Note: the PDK is modified. The flow below ran on ASAP7 with modified .lib files, in which the cells' delays, pin capacitances and power were randomly rescaled. The results are therefore not those of the original ASAP7. The other PDK files (.lef, .gds, wire RC) are unchanged.

==> src/rtl/lif_node_n.sv <==
// rtl/lif_node_n.sv - leaky integrate-and-fire node with N gated input channels
// Two stages: input buffers, then leak/integrate/fire with a refractory hold-off.
module lif_node_n #(
   parameter int N_IN        = 4,
   parameter int W_IN        = 4,
   parameter int W_MEM       = 8,
   parameter int LEAK_SHIFT  = 3,
   parameter int REFRACT_CYC = 2,
   parameter int W_CNT       = 8
) (
   input  logic                   clk,
   input  logic                   reset,
   input  logic [N_IN*W_IN-1:0]   in_bus,
   input  logic [N_IN-1:0]        in_en,
   input  logic [W_MEM-1:0]       thresh,
   output logic                   spike,
   output logic [W_MEM-1:0]       mem,
   output logic                   refractory,
   output logic [W_CNT-1:0]       spike_cnt
);

   localparam int W_SUM = W_IN + $clog2(N_IN);

   typedef enum logic {INTEG, REFRACT} state_t;

   state_t                 state_q, state_d;
   logic [N_IN*W_IN-1:0]   bus_q;
   logic [N_IN-1:0]        en_q;
   logic [W_MEM-1:0]       mem_q, mem_d;
   logic [3:0]             rcnt_q, rcnt_d;
   logic                   spike_q, spike_d;
   logic [W_CNT-1:0]       cnt_q, cnt_d;

   logic [W_SUM-1:0]       sum_w;
   logic [W_MEM-1:0]       leak_w;
   logic [W_MEM:0]         nxt_w;
   logic [W_MEM-1:0]       sat_w;
   logic                   fire_w;

   always_comb begin
      sum_w = '0;
      for (int i = 0; i < N_IN; i++) begin
         if (en_q[i]) begin
            sum_w = sum_w + W_SUM'(bus_q[i*W_IN +: W_IN]);
         end
      end
   end

   // The extra top bit catches overflow so the clamp happens before the threshold compare.
   always_comb begin
      leak_w = mem_q >> LEAK_SHIFT;
      nxt_w  = {1'b0, mem_q} - {1'b0, leak_w} + (W_MEM+1)'(sum_w);
      sat_w  = nxt_w[W_MEM] ? '1 : nxt_w[W_MEM-1:0];
      fire_w = (thresh != '0) && (sat_w >= thresh);
   end

   always_comb begin
      state_d = state_q;
      mem_d   = mem_q;
      rcnt_d  = rcnt_q;
      spike_d = 1'b0;
      cnt_d   = cnt_q;
      case (state_q)
         INTEG: begin
            if (fire_w) begin
               mem_d   = '0;
               spike_d = 1'b1;
               cnt_d   = cnt_q + W_CNT'(1);
               if (REFRACT_CYC != 0) begin
                  state_d = REFRACT;
                  rcnt_d  = 4'(REFRACT_CYC);
               end
            end else begin
               mem_d = sat_w;
            end
         end
         REFRACT: begin
            mem_d  = '0;
            rcnt_d = rcnt_q - 4'd1;
            if (rcnt_q <= 4'd1) begin
               state_d = INTEG;
               rcnt_d  = 4'd0;
            end
         end
         default: state_d = INTEG;
      endcase
   end

   always_ff @(posedge clk) begin
      if (reset) begin
         bus_q   <= '0;
         en_q    <= '0;
         state_q <= INTEG;
         mem_q   <= '0;
         rcnt_q  <= '0;
         spike_q <= 1'b0;
         cnt_q   <= '0;
      end else begin
         bus_q   <= in_bus;
         en_q    <= in_en;
         state_q <= state_d;
         mem_q   <= mem_d;
         rcnt_q  <= rcnt_d;
         spike_q <= spike_d;
         cnt_q   <= cnt_d;
      end
   end

   assign spike      = spike_q;
   assign mem        = mem_q;
   assign refractory = (state_q == REFRACT);
   assign spike_cnt  = cnt_q;

endmodule

==> config.mk <==
export PLATFORM = asap7
export DESIGN_NAME = lif_node_n
export DESIGN_NICKNAME = d
export VERILOG_FILES = /design/src/rtl/lif_node_n.sv
export SDC_FILE = /design/constraint.sdc
export NUM_CORES = 1
export LEC_CHECK = 0
export BUFFER_PORTS_ARGS = -buffer_cell BUFx3_ASAP7_75t_R
export CORE_ASPECT_RATIO = 1.75
export CORE_MARGIN = 1
export CORE_UTILIZATION = 40
export CORNER = WC
export CTS_CLUSTER_SIZE = 25
export DETAILED_ROUTE_END_ITERATION = 16
export MAX_ROUTING_LAYER = M5
export PLACE_DENSITY = 0.61
export SKIP_CTS_REPAIR_TIMING = 1
export SYNTH_ARGS = -nofsm -noshare
export SYNTH_HDL_FRONTEND = slang
export SYNTH_SLANG_ARGS = --single-unit
export TNS_END_PERCENT = 10
export WC_NLDM_LIB_FILES = /design/modified/asap7sc7p5t_AO_RVT_SS_nldm_211120.lib /design/modified/asap7sc7p5t_INVBUF_RVT_SS_nldm_220122.lib /design/modified/asap7sc7p5t_OA_RVT_SS_nldm_211120.lib /design/modified/asap7sc7p5t_SIMPLE_RVT_SS_nldm_211120.lib /design/modified/asap7sc7p5t_SEQ_RVT_SS_nldm_220123.lib
==> constraint.sdc <==
# times in ps, capacitances in fF
create_clock -name clk -period 1195 [get_ports clk]
set_input_delay 179.25 -clock clk [delete_from_list [all_inputs] [get_ports clk]]
set_output_delay 179.25 -clock clk [all_outputs]
set_load 1 [all_outputs]
==> asap7_excerpts/config.mk <==
# Some lines of asap7/config.mk
# The design's config.mk overrides what is set with ?=.
export DONT_USE_CELLS          = *x1p*_ASAP7* *xp*_ASAP7*
export DONT_USE_CELLS          += SDF* ICG*
export PLACE_DENSITY ?= 0.60
export MIN_ROUTING_LAYER       ?= M2
export MIN_CLK_ROUTING_LAYER   ?= M4
export MAX_ROUTING_LAYER       ?= M7
==> asap7_excerpts/tech.lef <==
# Some lines of asap7/lef/asap7_tech_1x_201209.lef
LAYER M1
  TYPE ROUTING ;
  DIRECTION VERTICAL ;
  PITCH 0.036 ;
  WIDTH 0.018 ;
END M1
LAYER M2
  TYPE ROUTING ;
  DIRECTION HORIZONTAL ;
  WIDTH 0.018 ;
  PITCH 0.045 0.036 ;
END M2
LAYER M3
  TYPE ROUTING ;
  DIRECTION VERTICAL ;
  PITCH 0.036 ;
  WIDTH 0.018 ;
END M3
LAYER M4
  TYPE ROUTING ;
  DIRECTION HORIZONTAL ;
  PITCH 0.048 ;
  WIDTH 0.024 ;
END M4
LAYER M5
  TYPE ROUTING ;
  DIRECTION VERTICAL ;
  PITCH 0.048 ;
  WIDTH 0.024 ;
END M5
LAYER M6
  TYPE ROUTING ;
  DIRECTION HORIZONTAL ;
  PITCH 0.064 ;
  WIDTH 0.032 ;
END M6
LAYER M7
  TYPE ROUTING ;
  DIRECTION VERTICAL ;
  PITCH 0.064 ;
  WIDTH 0.032 ;
  TYPE ROUTING ;
  DIRECTION VERTICAL ;
END M7
# Some lines of asap7/lef/asap7sc7p5t_28_R_1x_220121a.lef
SITE asap7sc7p5t
  CLASS CORE ;
  SIZE 0.054 BY 0.270 ;
END asap7sc7p5t
==> asap7_excerpts/setRC.tcl <==
# Some lines of asap7/setRC.tcl
# kohm/um and fF/um, for estimates until the routed wires are extracted.
set_layer_rc -layer M2 -resistance 4.62311E-02 -capacitance 1.84542E-01
set_layer_rc -layer M3 -resistance 3.63251E-02 -capacitance 1.53955E-01
set_layer_rc -layer M4 -resistance 2.03083E-02 -capacitance 1.89434E-01
set_layer_rc -layer M5 -resistance 1.93005E-02 -capacitance 1.71593E-01
set_layer_rc -layer M6 -resistance 1.18619E-02 -capacitance 1.76146E-01
set_layer_rc -layer M7 -resistance 1.25311E-02 -capacitance 1.47030E-01
set_wire_rc -signal -resistance 3.23151E-02 -capacitance 1.73323E-01
set_wire_rc -clock -resistance 5.13971E-02 -capacitance 1.44549E-01
==> asap7_excerpts/modified/cells.lib <==
/* modified .lib: these are not the original PDK's values */
/* An excerpt, not the whole library; the values are the modified ones that the flow read. Cells:
   for some kinds of gate, the type with the most total area after synthesis (run 1). It also covers
   part of the worst setup path after layout (run 1). Delay tables are given for some arcs of that
   path, cut to the rows and columns near its slews and loads. Where several tables fit an arc's
   edges, the slowest sets its delay; tables that set no delay on this path are left out. Further
   tables are examples, with their first few index points only. Units and nominal conditions, the
   same in each file, are given once. Everything else is left out. */
/* /design/modified/asap7sc7p5t_AO_RVT_SS_nldm_211120.lib (modified) */
library (asap7sc7p5t_AO_RVT_SS_nldm_211120) {
  delay_model : table_lookup;
  capacitive_load_unit (1,ff);
  leakage_power_unit : "1pW";
  time_unit : "1ps";
  voltage_unit : "1V";
  nom_voltage : 0.63;
  lu_table_template (delay_template_7x7_x1) {
    variable_1 : input_net_transition;
    variable_2 : total_output_net_capacitance;
  }
  cell (AO21x1_ASAP7_75t_R) {
    area : 0.08748;
    leakage_power () {
      value : 670.139;
    }
    pin (Y) {
      direction : output;
      function : "(A1 * A2) + (B)";
      timing () {
        related_pin : "A1";
        timing_sense : positive_unate;
        timing_type : combinational;
        cell_fall (delay_template_7x7_x1) {
          index_1 ("40, 80, 160");
          index_2 ("0.72, 1.44, 2.88");
          values ( \
            "49.5242, 55.2825, 65.1394", \
            "60.5191, 66.5379, 76.6481", \
            "75.2028, 81.6049, 92.0676" \
          );
        }
      }
    }
    pin (A1) {
      direction : input;
      capacitance : 0.391025;
      rise_capacitance : 0.391025;
      fall_capacitance : 0.385366;
    }
    pin (A2) {
      direction : input;
      capacitance : 0.401472;
      rise_capacitance : 0.401291;
      fall_capacitance : 0.401472;
    }
    pin (B) {
      direction : input;
      capacitance : 0.402147;
      rise_capacitance : 0.399259;
      fall_capacitance : 0.402147;
    }
  }
}
/* /design/modified/asap7sc7p5t_INVBUF_RVT_SS_nldm_220122.lib (modified) */
library (asap7sc7p5t_INVBUF_RVT_SS_nldm_211120) {
  lu_table_template (delay_template_7x7_x1) {
    variable_1 : input_net_transition;
    variable_2 : total_output_net_capacitance;
  }
  cell (BUFx2_ASAP7_75t_R) {
    area : 0.0729;
    leakage_power () {
      value : 1376.71;
    }
    pin (Y) {
      direction : output;
      function : "A";
    }
    pin (A) {
      direction : input;
      capacitance : 0.481175;
      rise_capacitance : 0.481175;
      fall_capacitance : 0.481056;
    }
  }
  cell (BUFx6f_ASAP7_75t_R) {
    area : 0.1458;
    pin (Y) {
      direction : output;
      function : "A";
      timing () {
        related_pin : "A";
        timing_sense : positive_unate;
        timing_type : combinational;
        cell_fall (delay_template_7x7_x1) {
          index_1 ("20, 40");
          index_2 ("2.88, 5.76, 11.52, 23.04");
          values ( \
            "30.8248, 34.446, 40.4868, 51.1816", \
            "38.187, 41.8329, 47.8421, 58.4987" \
          );
        }
      }
    }
    pin (A) {
      direction : input;
      capacitance : 1.06328;
      rise_capacitance : 1.06328;
      fall_capacitance : 1.06212;
    }
  }
  cell (INVx1_ASAP7_75t_R) {
    area : 0.04374;
    leakage_power () {
      value : 325.293;
    }
    pin (Y) {
      direction : output;
      function : "!A";
      timing () {
        related_pin : "A";
        timing_sense : negative_unate;
        timing_type : combinational;
        cell_fall (delay_template_7x7_x1) {
          index_1 ("40, 80, 160");
          index_2 ("0.72, 1.44, 2.88");
          values ( \
            "13.1129, 17.1795, 23.3047", \
            "17.684, 23.5461, 32.1403", \
            "23.9303, 32.025, 43.8675" \
          );
        }
      }
    }
    pin (A) {
      direction : input;
      capacitance : 0.410924;
      rise_capacitance : 0.410924;
      fall_capacitance : 0.41046;
    }
  }
}
/* /design/modified/asap7sc7p5t_OA_RVT_SS_nldm_211120.lib (modified) */
library (asap7sc7p5t_OA_RVT_SS_nldm_211120) {
  lu_table_template (delay_template_7x7_x1) {
    variable_1 : input_net_transition;
    variable_2 : total_output_net_capacitance;
  }
  cell (OA21x2_ASAP7_75t_R) {
    area : 0.10206;
    leakage_power () {
      value : 948.358;
    }
    pin (Y) {
      direction : output;
      function : "(A1 * B) + (A2 * B)";
      timing () {
        related_pin : "B";
        timing_sense : positive_unate;
        timing_type : combinational;
        when : "(A1 * !A2)";
        cell_rise (delay_template_7x7_x1) {
          index_1 ("20, 40");
          index_2 ("1.44, 2.88");
          values ( \
            "31.7142, 36.9286", \
            "36.1688, 41.3801" \
          );
        }
      }
    }
    pin (A1) {
      direction : input;
      capacitance : 0.497615;
      rise_capacitance : 0.493081;
      fall_capacitance : 0.497615;
    }
    pin (A2) {
      direction : input;
      capacitance : 0.526636;
      rise_capacitance : 0.526636;
      fall_capacitance : 0.525881;
    }
    pin (B) {
      direction : input;
      capacitance : 0.51566;
      rise_capacitance : 0.51566;
      fall_capacitance : 0.509781;
    }
  }
}
/* /design/modified/asap7sc7p5t_SIMPLE_RVT_SS_nldm_211120.lib (modified) */
library (asap7sc7p5t_SIMPLE_RVT_SS_nldm_211120) {
  lu_table_template (delay_template_7x7_x1) {
    variable_1 : input_net_transition;
    variable_2 : total_output_net_capacitance;
  }
  power_lut_template (power_template_7x7_x1) {
    variable_1 : input_transition_time;
    variable_2 : total_output_net_capacitance;
  }
  cell (AND2x2_ASAP7_75t_R) {
    area : 0.08748;
    leakage_power () {
      value : 1648.68;
    }
    pin (Y) {
      direction : output;
      function : "(A * B)";
      timing () {
        related_pin : "B";
        timing_sense : positive_unate;
        timing_type : combinational;
        cell_rise (delay_template_7x7_x1) {
          index_1 ("20, 40, 80");
          index_2 ("1.44, 2.88");
          values ( \
            "29.9048, 35.0613", \
            "35.6306, 40.7661", \
            "44.0154, 49.3025" \
          );
        }
      }
      internal_power () {
        related_pin : "B";
        rise_power (power_template_7x7_x1) {
          index_1 ("5, 10");
          index_2 ("1.44, 2.88, 5.76");
          values ( \
            "0.174948, 0.182571, 0.189341", \
            "0.172809, 0.179927, 0.186882" \
          );
        }
      }
    }
    pin (A) {
      direction : input;
      capacitance : 0.420646;
      rise_capacitance : 0.420646;
      fall_capacitance : 0.410925;
    }
    pin (B) {
      direction : input;
      capacitance : 0.460965;
      rise_capacitance : 0.460495;
      fall_capacitance : 0.460965;
    }
  }
  cell (FAx1_ASAP7_75t_R) {
    area : 0.20412;
    leakage_power () {
      value : 1896.89;
    }
    pin (CON) {
      direction : output;
      function : "(!A * !B) + (!A * !CI) + (!B * !CI)";
      timing () {
        related_pin : "A";
        timing_sense : negative_unate;
        timing_type : combinational;
        when : "(B * !CI)";
        cell_rise (delay_template_7x7_x1) {
          index_1 ("10, 20");
          index_2 ("2.88, 5.76");
          values ( \
            "51.4723, 83.8204", \
            "54.1216, 86.5117" \
          );
        }
      }
      internal_power () {
        related_pin : "CI";
        when : "(!A * B)";
        rise_power (power_template_7x7_x1) {
          index_1 ("5, 10");
          index_2 ("0.72, 1.44, 2.88");
          values ( \
            "0.165671, 0.166261, 0.167038", \
            "0.164661, 0.16568, 0.166651" \
          );
        }
      }
    }
    pin (SN) {
      direction : output;
      function : "(A * B * !CI) + (A * !B * CI) + (!A * B * CI) + (!A * !B * !CI)";
    }
    pin (A) {
      direction : input;
      capacitance : 1.39558;
      rise_capacitance : 1.39558;
      fall_capacitance : 1.39284;
    }
    pin (B) {
      direction : input;
      capacitance : 1.52701;
      rise_capacitance : 1.52616;
      fall_capacitance : 1.52701;
    }
    pin (CI) {
      direction : input;
      capacitance : 1.15876;
      rise_capacitance : 1.15494;
      fall_capacitance : 1.15876;
    }
  }
  cell (NAND2x1_ASAP7_75t_R) {
    area : 0.08748;
    leakage_power () {
      value : 397.761;
    }
    pin (Y) {
      direction : output;
      function : "(!A) + (!B)";
      timing () {
        related_pin : "A";
        timing_sense : negative_unate;
        timing_type : combinational;
        cell_rise (delay_template_7x7_x1) {
          index_1 ("20, 40, 80");
          index_2 ("0.72, 1.44");
          values ( \
            "18.29, 22.6087", \
            "24.3426, 29.2886", \
            "32.8673, 39.6179" \
          );
        }
      }
    }
    pin (A) {
      direction : input;
      capacitance : 0.952646;
      rise_capacitance : 0.952646;
      fall_capacitance : 0.919193;
    }
    pin (B) {
      direction : input;
      capacitance : 0.952177;
      rise_capacitance : 0.952083;
      fall_capacitance : 0.952177;
    }
  }
  cell (NOR2x1_ASAP7_75t_R) {
    area : 0.08748;
    leakage_power () {
      value : 622.164;
    }
    pin (Y) {
      direction : output;
      function : "(!A * !B)";
      timing () {
        related_pin : "B";
        timing_sense : negative_unate;
        timing_type : combinational;
        cell_fall (delay_template_7x7_x1) {
          index_1 ("40, 80");
          index_2 ("0.72, 1.44, 2.88");
          values ( \
            "13.5945, 17.0291, 22.3936", \
            "18.41, 23.2457, 30.6074" \
          );
        }
      }
    }
    pin (A) {
      direction : input;
      capacitance : 0.73336;
      rise_capacitance : 0.712212;
      fall_capacitance : 0.73336;
    }
    pin (B) {
      direction : input;
      capacitance : 0.74541;
      rise_capacitance : 0.74541;
      fall_capacitance : 0.744066;
    }
  }
  cell (OR3x1_ASAP7_75t_R) {
    area : 0.08748;
    leakage_power () {
      value : 853.235;
    }
    pin (Y) {
      direction : output;
      function : "(A) + (B) + (C)";
      timing () {
        related_pin : "B";
        timing_sense : positive_unate;
        timing_type : combinational;
        cell_fall (delay_template_7x7_x1) {
          index_1 ("10, 20, 40, 80");
          index_2 ("0.72, 1.44");
          values ( \
            "55.7025, 62.761", \
            "58.3928, 65.4584", \
            "63.9639, 71.0482", \
            "73.5622, 80.9312" \
          );
        }
      }
    }
    pin (A) {
      direction : input;
      capacitance : 0.52172;
      rise_capacitance : 0.52172;
      fall_capacitance : 0.521017;
    }
    pin (B) {
      direction : input;
      capacitance : 0.485358;
      rise_capacitance : 0.479094;
      fall_capacitance : 0.485358;
    }
    pin (C) {
      direction : input;
      capacitance : 0.485853;
      rise_capacitance : 0.477365;
      fall_capacitance : 0.485853;
    }
  }
  cell (XNOR2x2_ASAP7_75t_R) {
    area : 0.16038;
    leakage_power () {
      value : 1279.18;
    }
    pin (Y) {
      direction : output;
      function : "(A * B) + (!A * !B)";
      timing () {
        related_pin : "A";
        timing_sense : positive_unate;
        timing_type : combinational;
        when : "B";
        cell_rise (delay_template_7x7_x1) {
          index_1 ("5, 10");
          index_2 ("1.44, 2.88");
          values ( \
            "35.7707, 42.3723", \
            "37.2553, 43.8591" \
          );
        }
      }
    }
    pin (A) {
      direction : input;
      capacitance : 0.839038;
      rise_capacitance : 0.838281;
      fall_capacitance : 0.839038;
    }
    pin (B) {
      direction : input;
      capacitance : 0.798676;
      rise_capacitance : 0.798676;
      fall_capacitance : 0.719493;
    }
  }
}
/* /design/modified/asap7sc7p5t_SEQ_RVT_SS_nldm_220123.lib (modified) */
library (asap7sc7p5t_SEQ_RVT_SS_nldm_220123) {
  lu_table_template (delay_template_7x7) {
    variable_1 : input_net_transition;
    variable_2 : total_output_net_capacitance;
  }
  power_lut_template (passive_power_template_7x1) {
    variable_1 : input_transition_time;
  }
  cell (DFFHQNx1_ASAP7_75t_R) {
    area : 0.2916;
    leakage_power () {
      value : 2266.73;
    }
    pin (QN) {
      direction : output;
      function : "IQN";
      timing () {
        related_pin : "CLK";
        timing_sense : non_unate;
        timing_type : rising_edge;
        cell_fall (delay_template_7x7) {
          index_1 ("20, 40");
          index_2 ("0.72, 1.44");
          values ( \
            "76.6063, 85.1593", \
            "83.6428, 92.1917" \
          );
        }
      }
    }
    pin (CLK) {
      direction : input;
      capacitance : 0.410907;
      rise_capacitance : 0.410842;
      fall_capacitance : 0.410907;
      internal_power () {
        when : "(!D * !QN)";
        fall_power (passive_power_template_7x1) {
          index_1 ("5, 10, 20");
          values ( \
            "0.708544, 0.705242, 0.69881" \
          );
        }
      }
    }
    pin (D) {
      direction : input;
      capacitance : 0.482748;
      rise_capacitance : 0.482748;
      fall_capacitance : 0.477164;
    }
    ff (IQN,IQNN) {
      clocked_on : "CLK";
      next_state : "!D";
    }
  }
}
Results with the modified .lib:
# [Cells and area after synthesis (run 1), for the excerpt's cell types]
[synth_cell_usage] cell_type="DFFHQNx1" count=42 total_area_um2=12.247
[synth_cell_usage] cell_type="FAx1" count=19 total_area_um2=3.878
[synth_cell_usage] cell_type="AND2x2" count=30 total_area_um2=2.624
[synth_cell_usage] cell_type="INVx1" count=53 total_area_um2=2.318
[synth_cell_usage] cell_type="AO21x1" count=19 total_area_um2=1.662
[synth_cell_usage] cell_type="NAND2x1" count=17 total_area_um2=1.487
[synth_cell_usage] cell_type="NOR2x1" count=14 total_area_um2=1.225
[synth_cell_usage] cell_type="OA21x2" count=12 total_area_um2=1.225
[synth_cell_usage] cell_type="XNOR2x2" count=6 total_area_um2=0.962
[synth_cell_usage] cell_type="BUFx2" count=12 total_area_um2=0.875
[synth_cell_usage] cell_type="OR3x1" count=10 total_area_um2=0.875
[synth_cell_usage] cell_type="BUFx6f" count=4 total_area_um2=0.583
[synth_cell_usage] cell_type="other types (22)" count=57 total_area_um2=6.736
[synth_cell_usage] cell_type="total" count=295 total_area_um2=36.698

# [Slew, load and delay along the final worst setup path (run 1)]
# With extracted wires. A load is pins plus wire; the timer also models wire resistance, so a delay can differ from the table's value at that load.
[layout_launch] path_type="register to register" launch_clk_at_ps=86.4
[layout_arcs] cell_type="DFFHQNx1" arc="CLK to QN" edges="rise to fall" input_wire_delay_ps=0.0 in_slew_ps=37.9 load_cap_fF=1.15 arc_delay_ps=88.0 t_out_ps=174.3
[layout_arcs] cell_type="OR3x1" arc="B to Y" edges="fall to fall" input_wire_delay_ps=0.1 in_slew_ps=37.0 load_cap_fF=0.43 arc_delay_ps=60.3 t_out_ps=234.7
[layout_arcs] cell_type="INVx1" arc="A to Y" edges="fall to rise" input_wire_delay_ps=0.0 in_slew_ps=20.1 load_cap_fF=1.75 arc_delay_ps=16.1 t_out_ps=250.8
[layout_arcs] cell_type="FAx1" arc="B to SN" edges="rise to rise" input_wire_delay_ps=0.2 in_slew_ps=22.4 load_cap_fF=0.80 arc_delay_ps=50.5 t_out_ps=301.4
[layout_arcs] cell_type="NOR2x1" arc="B to Y" edges="rise to fall" input_wire_delay_ps=0.1 in_slew_ps=52.5 load_cap_fF=0.45 arc_delay_ps=13.6 t_out_ps=315.1
[layout_arcs] cell_type="AO21x1" arc="B to Y" edges="fall to fall" input_wire_delay_ps=0.0 in_slew_ps=15.1 load_cap_fF=1.89 arc_delay_ps=50.6 t_out_ps=365.7
[layout_arcs] cell_type="FAx1" arc="CI to CON" edges="fall to rise" input_wire_delay_ps=0.1 in_slew_ps=34.3 load_cap_fF=1.23 arc_delay_ps=38.0 t_out_ps=403.8
[layout_arcs] cell_type="FAx1" arc="CON to SN" edges="rise to fall" input_wire_delay_ps=0.0 in_slew_ps=59.5 load_cap_fF=0.97 arc_delay_ps=26.7 t_out_ps=430.5
[layout_arcs] cell_type="NAND2x1" arc="A to Y" edges="fall to rise" input_wire_delay_ps=0.1 in_slew_ps=46.5 load_cap_fF=0.61 arc_delay_ps=24.9 t_out_ps=455.5
[layout_arcs] cell_type="OA21x2" arc="B to Y" edges="rise to rise" input_wire_delay_ps=0.0 in_slew_ps=24.7 load_cap_fF=1.85 arc_delay_ps=34.2 t_out_ps=489.7
[layout_arcs] cell_type="FAx1" arc="CI to CON" edges="rise to fall" input_wire_delay_ps=0.1 in_slew_ps=20.0 load_cap_fF=0.67 arc_delay_ps=21.5 t_out_ps=511.3
[layout_arcs] cell_type="INVx1" arc="A to Y" edges="fall to rise" input_wire_delay_ps=0.0 in_slew_ps=28.9 load_cap_fF=1.64 arc_delay_ps=17.7 t_out_ps=529.1
[layout_arcs] cell_type="(+11 left out)"
[layout_arcs] cell_type="INVx1" arc="A to Y" edges="rise to fall" input_wire_delay_ps=0.0 in_slew_ps=42.9 load_cap_fF=1.46 arc_delay_ps=17.7 t_out_ps=853.4
[layout_arcs] cell_type="FAx1" arc="A to CON" edges="fall to rise" input_wire_delay_ps=0.1 in_slew_ps=18.4 load_cap_fF=3.32 arc_delay_ps=58.6 t_out_ps=912.1
[layout_arcs] cell_type="INVx2" arc="A to Y" edges="rise to fall" input_wire_delay_ps=0.2 in_slew_ps=108.8 load_cap_fF=1.18 arc_delay_ps=17.7 t_out_ps=930.0
[layout_arcs] cell_type="OR3x1" arc="C to Y" edges="fall to fall" input_wire_delay_ps=0.1 in_slew_ps=19.7 load_cap_fF=0.43 arc_delay_ps=56.3 t_out_ps=986.4
[layout_arcs] cell_type="AO32x1" arc="B2 to Y" edges="fall to fall" input_wire_delay_ps=0.0 in_slew_ps=21.8 load_cap_fF=3.41 arc_delay_ps=79.8 t_out_ps=1066.2
[layout_arcs] cell_type="AO21x1" arc="A1 to Y" edges="fall to fall" input_wire_delay_ps=0.4 in_slew_ps=57.7 load_cap_fF=0.40 arc_delay_ps=51.8 t_out_ps=1118.4
[layout_arcs] cell_type="AO32x1" arc="B2 to Y" edges="fall to fall" input_wire_delay_ps=0.0 in_slew_ps=16.3 load_cap_fF=0.31 arc_delay_ps=53.5 t_out_ps=1172.0
[layout_arcs] cell_type="AO32x1" arc="B2 to Y" edges="fall to fall" input_wire_delay_ps=0.0 in_slew_ps=18.0 load_cap_fF=1.36 arc_delay_ps=63.5 t_out_ps=1235.5
[layout_arcs] cell_type="BUFx6f" arc="A to Y" edges="fall to fall" input_wire_delay_ps=0.2 in_slew_ps=30.9 load_cap_fF=11.58 arc_delay_ps=43.6 t_out_ps=1279.2
[layout_arcs] cell_type="BUFx6f" arc="A to Y" edges="fall to fall" input_wire_delay_ps=1.8 in_slew_ps=30.7 load_cap_fF=1.87 arc_delay_ps=33.5 t_out_ps=1314.4
[layout_arcs] cell_type="NOR3x2" arc="C to Y" edges="fall to rise" input_wire_delay_ps=0.2 in_slew_ps=11.6 load_cap_fF=5.15 arc_delay_ps=20.8 t_out_ps=1335.4
[layout_arcs] cell_type="AND2x2" arc="B to Y" edges="rise to rise" input_wire_delay_ps=1.2 in_slew_ps=40.0 load_cap_fF=0.97 arc_delay_ps=33.9 t_out_ps=1370.5
[layout_capture] t_arrival_ps=1370.6 t_required_ps=1264.2 slack_ps=-106.4

Results with the modified .lib:
==> results of run 1 <==
[state kept, by name (all words and copies together), names as in the netlist]
signal,cells
spike_cnt,8
refractory,1
en_q,4
bus_q,16
rcnt_q,4
spike,1
mem,8
[final cells by class]
| type | instances | area, µm² | area share (%) |
|---|---|---|---|
| Clock inverter | 1 | 0.0875 | 0.194 |
| Tap cell | 92 | 2.68 | 5.96 |
| Clock buffer | 7 | 1.04 | 2.30 |
| Multi-Input combinational cell | 181 | 20.6 | 45.8 |
| Inverter | 56 | 2.49 | 5.54 |
| Sequential cell | 42 | 12.2 | 27.2 |
| Timing Repair Buffer | 65 | 5.86 | 13.0 |
[worst register-to-register path: cells and delay by family, from the launching register on]
kind                     cells  stage delay (ps)
buffers and inverters        8              184
AND/OR/NAND/NOR              7              225
adder cells (fa/ha/maj)      9              406
flip-flops                   1               88
AO/OA/AOI/OAI                7              381
[how the worst max path moves through the flow]
stage	start	endpoint	slack [ps]	cells past startpoint
final	en_q[0]	mem[6]	-106	31
after global routing	en_q[0]	rcnt_q[0]	-179	30
after CTS	en_q[0]	rcnt_q[0]	-116	30
after detailed placement	en_q[0]	rcnt_q[2]	-109	30
after global placement	en_q[0]	rcnt_q[0]	-94	29
after floorplan	en_q[0]	spike_cnt[2]	-140	34
[stage by stage]
stage,hold WS (ps),area [µm²],power [W]
after floorplan,97.0,36.9,0.000155
after global placement,98.6,43.6,0.000176
after detailed placement,99.7,43.6,0.000176
after CTS,100,44.7,0.000200
after global routing,104,45.0,0.000210
final,99.2,45.0,0.000202
[routing by layer]
| metal | vias to the layer above | global-route usage (%) | wire (µm) |
|---|---|---|---|
| M4 | 23 | 1.79 | 33 |
| M3 | 88 | 13.5 | 342 |
| M6 | 0 | - | 0 |
| M5 | 0 | 2.35 | 19 |
| M1 | 990 | - | - |
| M2 | 1222 | 11.2 | 211 |
| M7 | - | - | 0 |
[cells in the final DEF, fill, tap and decap left out, types with 6 or more instances in the layout]
cell,Yosys,final
AND2x2,30,30
XNOR2x2,6,6
FAx1,19,19
OR3x1,10,10
NAND2x1,17,17
AO21x1,19,19
BUFx3,0,62
OA21x2,12,12
NOR2x1,14,14
AND3x1,11,11
OR2x2,6,6
DFFHQNx1,42,42
INVx1,53,53
AOI21x1,7,7
[kinds of logic after synthesis]
kind of cell,count (synthesis),share of synthesized area (%)
simple gates,95,23.4
buf+inv,72,10.8
compound gates,55,16.6
flops,42,33.4
fa+ha+maj,20,10.9
xor+xnor,11,4.97
[power breakdown]
part           internal (W)  switching, W
Combinational     0.0000686     0.0000429
Sequential        0.0000623    0.00000354
Clock             0.0000137     0.0000107
[cell usage after synthesis]
cell	count
AND2x2	30
AND3x1	11
AND4x1	1
AND5x1	2
AO21x1	19
AO221x1	1
AO22x1	2
AO31x2	2
AO32x1	3
AOI211x1	1
AOI21x1	7
AOI22x1	1
BUFx2	12
BUFx6f	4
DFFHQNx1	42
FAx1	19
INVx1	53
INVx2	3
MAJx2	1
NAND2x1	17
NAND3x1	1
NOR2x1	14
NOR3x1	1
OA211x2	5
OA21x2	12
OAI21x1	1
OAI22x1	1
OR2x2	6
OR3x1	10
OR4x1	1
OR5x1	1
XNOR2x1	4
XNOR2x2	6
XOR2x2	1
==> reports/qor.csv, run 1 <==
stage,metric,value,unit
worst_setup_path,rrSetupSlack,-106,ps
worst_setup_path,crit_buf_inv,8,
clocking,cts_root_buffer,BUFx4,
hold_path,holdPathEnd,spike_cnt[4],
worst_setup_path,path_class,reg -> reg,
sta,final_max_slew_viol_count,0,
final_layout,postLayoutCoreUtil,50.5,%
clocking,cts_buffers,5,
hold_path,hold_path_depth,2,
yosys,synthCells,295,
hold_path,hold_path.class,reg -> reg,
floorplanning,die_area,136,µm²
sta,setup_viol,22,
worst_setup_path,crit_arrival,1371,ps
worst_setup_path,endpoint_kind,register,
outcome,violations,setup timing,
yosys,synth_top_area_share,33.4,%
routing,routed_wl,607,µm
sta,fin_ws,-106,ps
clocking,cts.sinks,42,
sta,tightest_slew,169,ps
final_layout,syn_to_final_growth,22.7,%
grt,grt_pass1_wl,1040,µm
grt,grt_overflow,0,
clocking,clk_latency,88,ps
clocking,clockBufferDepth,2,
sta,relSlewSlack,47.0,%
sta,fmax,768,MHz
placement,dp_hpwl,515,µm
final_layout,final_cell_count_no_fill,444,
final_layout,fillers,493,
grt,gr-usage-all-layers,7.79,%
routing,drc,0,
worst_setup_path,crit_path_start_kind,register,
yosys,postSynthNetCount,344,
clocking,cts.clk_slew.worst_paths,39,ps
routing,vias_per_cell,5.23,
sta,rsz0062_at_grt,true,
final_layout,antennaDiodeCount,0,
clocking,cts_tree,built,
worst_setup_path,slowest_delay,88,ps
yosys,postSynthAreaPerCell,0.124,µm²
placement,dp.cells,433,
final_layout,nets,400,
yosys,netlist_area,36.7,µm²
job,max_cap_violations,0,
worst_setup_path,r2r-end,mem[6],
yosys,synth_seq_cells,42,
routing,num_vias,2323,
worst_setup_path,required,1264,ps
grt,grt_max_degree,29,
placement,gp_congestion,0.603,
yosys,synth_top_cell_by_area,DFFHQNx1,
clocking,ctsHtreeMaxLevel,2,
power_and_ir_drop,p_leak,345,nW
worst_setup_path,slowest_stage,DFFHQNx1,
power_and_ir_drop,ir_worst_vdd,1.08,mV
yosys,seq_area_frac_synth,33.4,%
worst_setup_path,cp_top_family,adder cells,
yosys,synth.distinct_cells,34,
placement,place_ws,-109,ps
worst_setup_path,rr_worst_depth,31,
worst_setup_path,worst_path_most_repeated_cell,FAx1,
sta,tns,-2131,ps
floorplanning,rows,46,
routing,drtPass1Iterations,3,
worst_setup_path,crit_fanout,15,
floorplanning,die_x,9.24,µm
floorplanning,chipHeight,14.7,µm
yosys,synth_warnings,1,
routing,wire_per_inst,1.37,µm
routing,ant_nets,0,
final_layout,drive_gt1_share,39.8,%
sta,final_hold_viol_count,0,
hold_path,worstHoldStart,spike_cnt[4],
sta,fin_crit_sh,109,%
floorplanning,io_pins,48,
routing,drt_iter0_drc,36,
floorplanning,core_area,89.2,µm²
placement,io_buffers,47,
floorplanning,start_util,41.1,%
sta,fin_crit,1301,ps
power_and_ir_drop,cellPowerDensity,4490,mW/mm²
yosys,synth.top_cells.by_area,"DFFHQNx1, FAx1, AND2x2",
grt,grt_pass1_vias,2387,
outcome,status,"finished, violations left",
sta,skew,4.65,ps
worst_setup_path,worstReg2RegStart,en_q[0],
(Power assumes the default switching activity.)
==> run 2, diff against run 1 <==
--- a/config.mk
+++ b/config.mk
@@ -6,14 +6,15 @@
 export NUM_CORES = 1
 export LEC_CHECK = 0
 export BUFFER_PORTS_ARGS = -buffer_cell BUFx3_ASAP7_75t_R
+export CAP_MARGIN = 40
 export CORE_ASPECT_RATIO = 1.75
 export CORE_MARGIN = 1
-export CORE_UTILIZATION = 40
+export CORE_UTILIZATION = 30
 export CORNER = WC
 export CTS_CLUSTER_SIZE = 25
 export DETAILED_ROUTE_END_ITERATION = 16
 export MAX_ROUTING_LAYER = M5
-export PLACE_DENSITY = 0.61
+export PLACE_DENSITY = 0.48
 export SKIP_CTS_REPAIR_TIMING = 1
 export SYNTH_ARGS = -nofsm -noshare
 export SYNTH_HDL_FRONTEND = slang
Results with the modified .lib:
==> run 2 against run 1 <==
The run still ends with setup timing unresolved. Critical path depth is 1 lower. Wire length up 12%. Count of clock-buffer cells in the layout decreased by 2. Design area grew 0.84%. Non-clock buffer count increased by 3. Worst hold slack improved by 0.16 ps. Critical path type unchanged. Critical endpoint is now spike_cnt[7].
==> reports/qor.csv, run 2 (synthesis results as in run 1) <==
stage,metric,value,unit
power_and_ir_drop,p_sw,0.0000588,W
clocking,cts_root_buffer,BUFx4,
final_layout,largest_register_ff_count,16,
clocking,cts.clk_slew.worst_paths,40,ps
routing,drtPass1Iterations,3,
clocking,cts_buffers,5,
outcome,status,"finished, violations left",
clocking,ctsHtreeMaxLevel,2,
floorplanning,rows,53,
floorplanning,chipHeight,16.6,µm
grt,grt_overflow,0,
sta,fmax,770,MHz
routing,vias_per_cell,5.22,
floorplanning,die_x,10.4,µm
clocking,cts.sinks,42,
placement,dp.cells,452,
routing,drc,0,
sta,setup_viol,22,
final_layout,antennaDiodeCount,0,
routing,m2Wirelength,253,µm
placement,gp_congestion,0.599,
floorplanning,start_util,30.8,%
worst_setup_path,slowest_delay,90,ps
final_layout,nets,403,
grt,gr-usage-all-layers,6.66,%
routing,dr_wl_m4,23,µm
placement,io_buffers,47,
floorplanning,io_pins,48,
power_and_ir_drop,power,0.000198,W
worst_setup_path,slowest_stage,DFFHQNx1,
grt,grt_max_degree,29,
power_and_ir_drop,p_seq_share,33.3,%
sta,rsz0062_at_grt,true,
sta,final_max_slew_viol_count,0,
power_and_ir_drop,ir_worst_vdd,1.06,mV
power_and_ir_drop,p_leak,337,nW
worst_setup_path,worst_path_most_repeated_cell,FAx1,
final_layout,final_cell_count_no_fill,461,
outcome,violations,setup timing,
power_and_ir_drop,switching_share,29.7,%
sta,fin_ws,-103,ps
final_layout,layout_common_cells,"BUFx3, INVx1, DFFHQNx1",
final_layout,drive_gt1_share,40.3,%
final_layout,syn_to_final_growth,23.8,%
worst_setup_path,crit_path_start_kind,register,
worst_setup_path,required,1263,ps
grt,grt_pass1_wl,1140,µm
sta,relSlewSlack,46.4,%
grt,grt_pass1_vias,2558,
routing,num_vias,2406,
power_and_ir_drop,clock_power_share,9.7,%
floorplanning,die_area,172,µm²
placement,dp_hpwl,579,µm
routing,routed_wl,680,µm
sta,final_hold_viol_count,0,
power_and_ir_drop,intPower,0.000139,W
sta,fin_crit,1298,ps
routing,ant_nets,0,
worst_setup_path,endpoint_kind,register,
sta,skew,5.14,ps
worst_setup_path,crit_arrival,1366,ps
sta,tightest_slew,172,ps
worst_setup_path,path_class,reg -> reg,
routing,m3_length,374,µm
routing,drt_iter0_drc,46,
worst_setup_path,crit_fanout,12,
clocking,clockBufferDepth,2,
clocking,clk_latency,89,ps
final_layout,regArea,12.2,µm²
floorplanning,core_area,119,µm²
hold_path,hold_path.class,reg -> reg,
clocking,cts_tree,built,
power_and_ir_drop,p_comb_share,57.0,%
final_layout,multi_input_area,20.6,µm²
final_layout,regMostFlops,bus_q,
power_and_ir_drop,cellPowerDensity,4360,mW/mm²
final_layout,final_common_cell,BUFx3,
routing,wire_per_inst,1.48,µm
final_layout,fillers,640,
job,max_cap_violations,0,
sta,fin_crit_sh,109,%
-- run 2: power groups by stage --
stage	clock network [W]	registers (W)	logic [W]
2_1_floorplan	0	0.0000672	0.0000881
3_3_place_gp	0	0.0000683	0.000114
3_5_place_dp	0	0.0000683	0.000113
4_1_cts	0.0000198	0.0000660	0.000114
5_1_grt	0.0000209	0.0000663	0.000119
6_report	0.0000192	0.0000659	0.000113
-- run 2: stage by stage --
step / setup TNS [ps] / hold slack [ps] / worst slack [ps] / cell area, µm² / utilization (%)
2_1_floorplan: -2773 / 97.0 / -140 / 36.9 / -
3_3_place_gp: -1525 / 98.4 / -88.6 / 44.3 / 37.2
3_5_place_dp: -1794 / 98.4 / -102 / 44.3 / 37.2
4_1_cts: -1943 / 98.4 / -110 / 45.3 / 38.1
5_1_grt: -3133 / 102 / -162 / 45.4 / 38.2
6_report: -1818 / 99.3 / -103 / 45.4 / 38.2
-- run 2: path summary, 6_finish.rpt --
check	startpoint	cells past startpoint	endpoint	slack (ps)
max	bus_q[4]	30	spike_cnt[7]	-103
min	spike_cnt[4]	2	spike_cnt[4]	99
max reg2reg	bus_q[4]	30	spike_cnt[7]	-103
min reg2reg	spike_cnt[4]	2	spike_cnt[4]	99
-- run 2: final cells by class --
class                           instances  share of cell area, %
Multi-Input combinational cell        181                   45.4
Sequential cell                        42                   27.0
Timing Repair Buffer                   68                   13.1
Tap cell                              106                   6.81
Inverter                               56                   5.49
Clock buffer                            5                   1.12
Clock inverter                          3                   1.09
-- run 2: per-layer routing --
layer	vias to the layer above	GRT usage, %	part of all wire, %
M4	23	1.16	3.4
M6	0	-	0
M7	-	-	0
M1	996	-	-
M5	0	2.21	4.1
M3	76	11.4	55
M2	1311	9.84	37
-- run 2: worst max-delay path, delay by kind of cell (launching register included) --
kind | cells | cell delay (ps)
simple gates | 6 | 243
buf+inv | 7 | 171
flops | 1 | 90
xor+xnor | 1 | 51
compound gates | 7 | 321
fa+ha+maj | 9 | 399
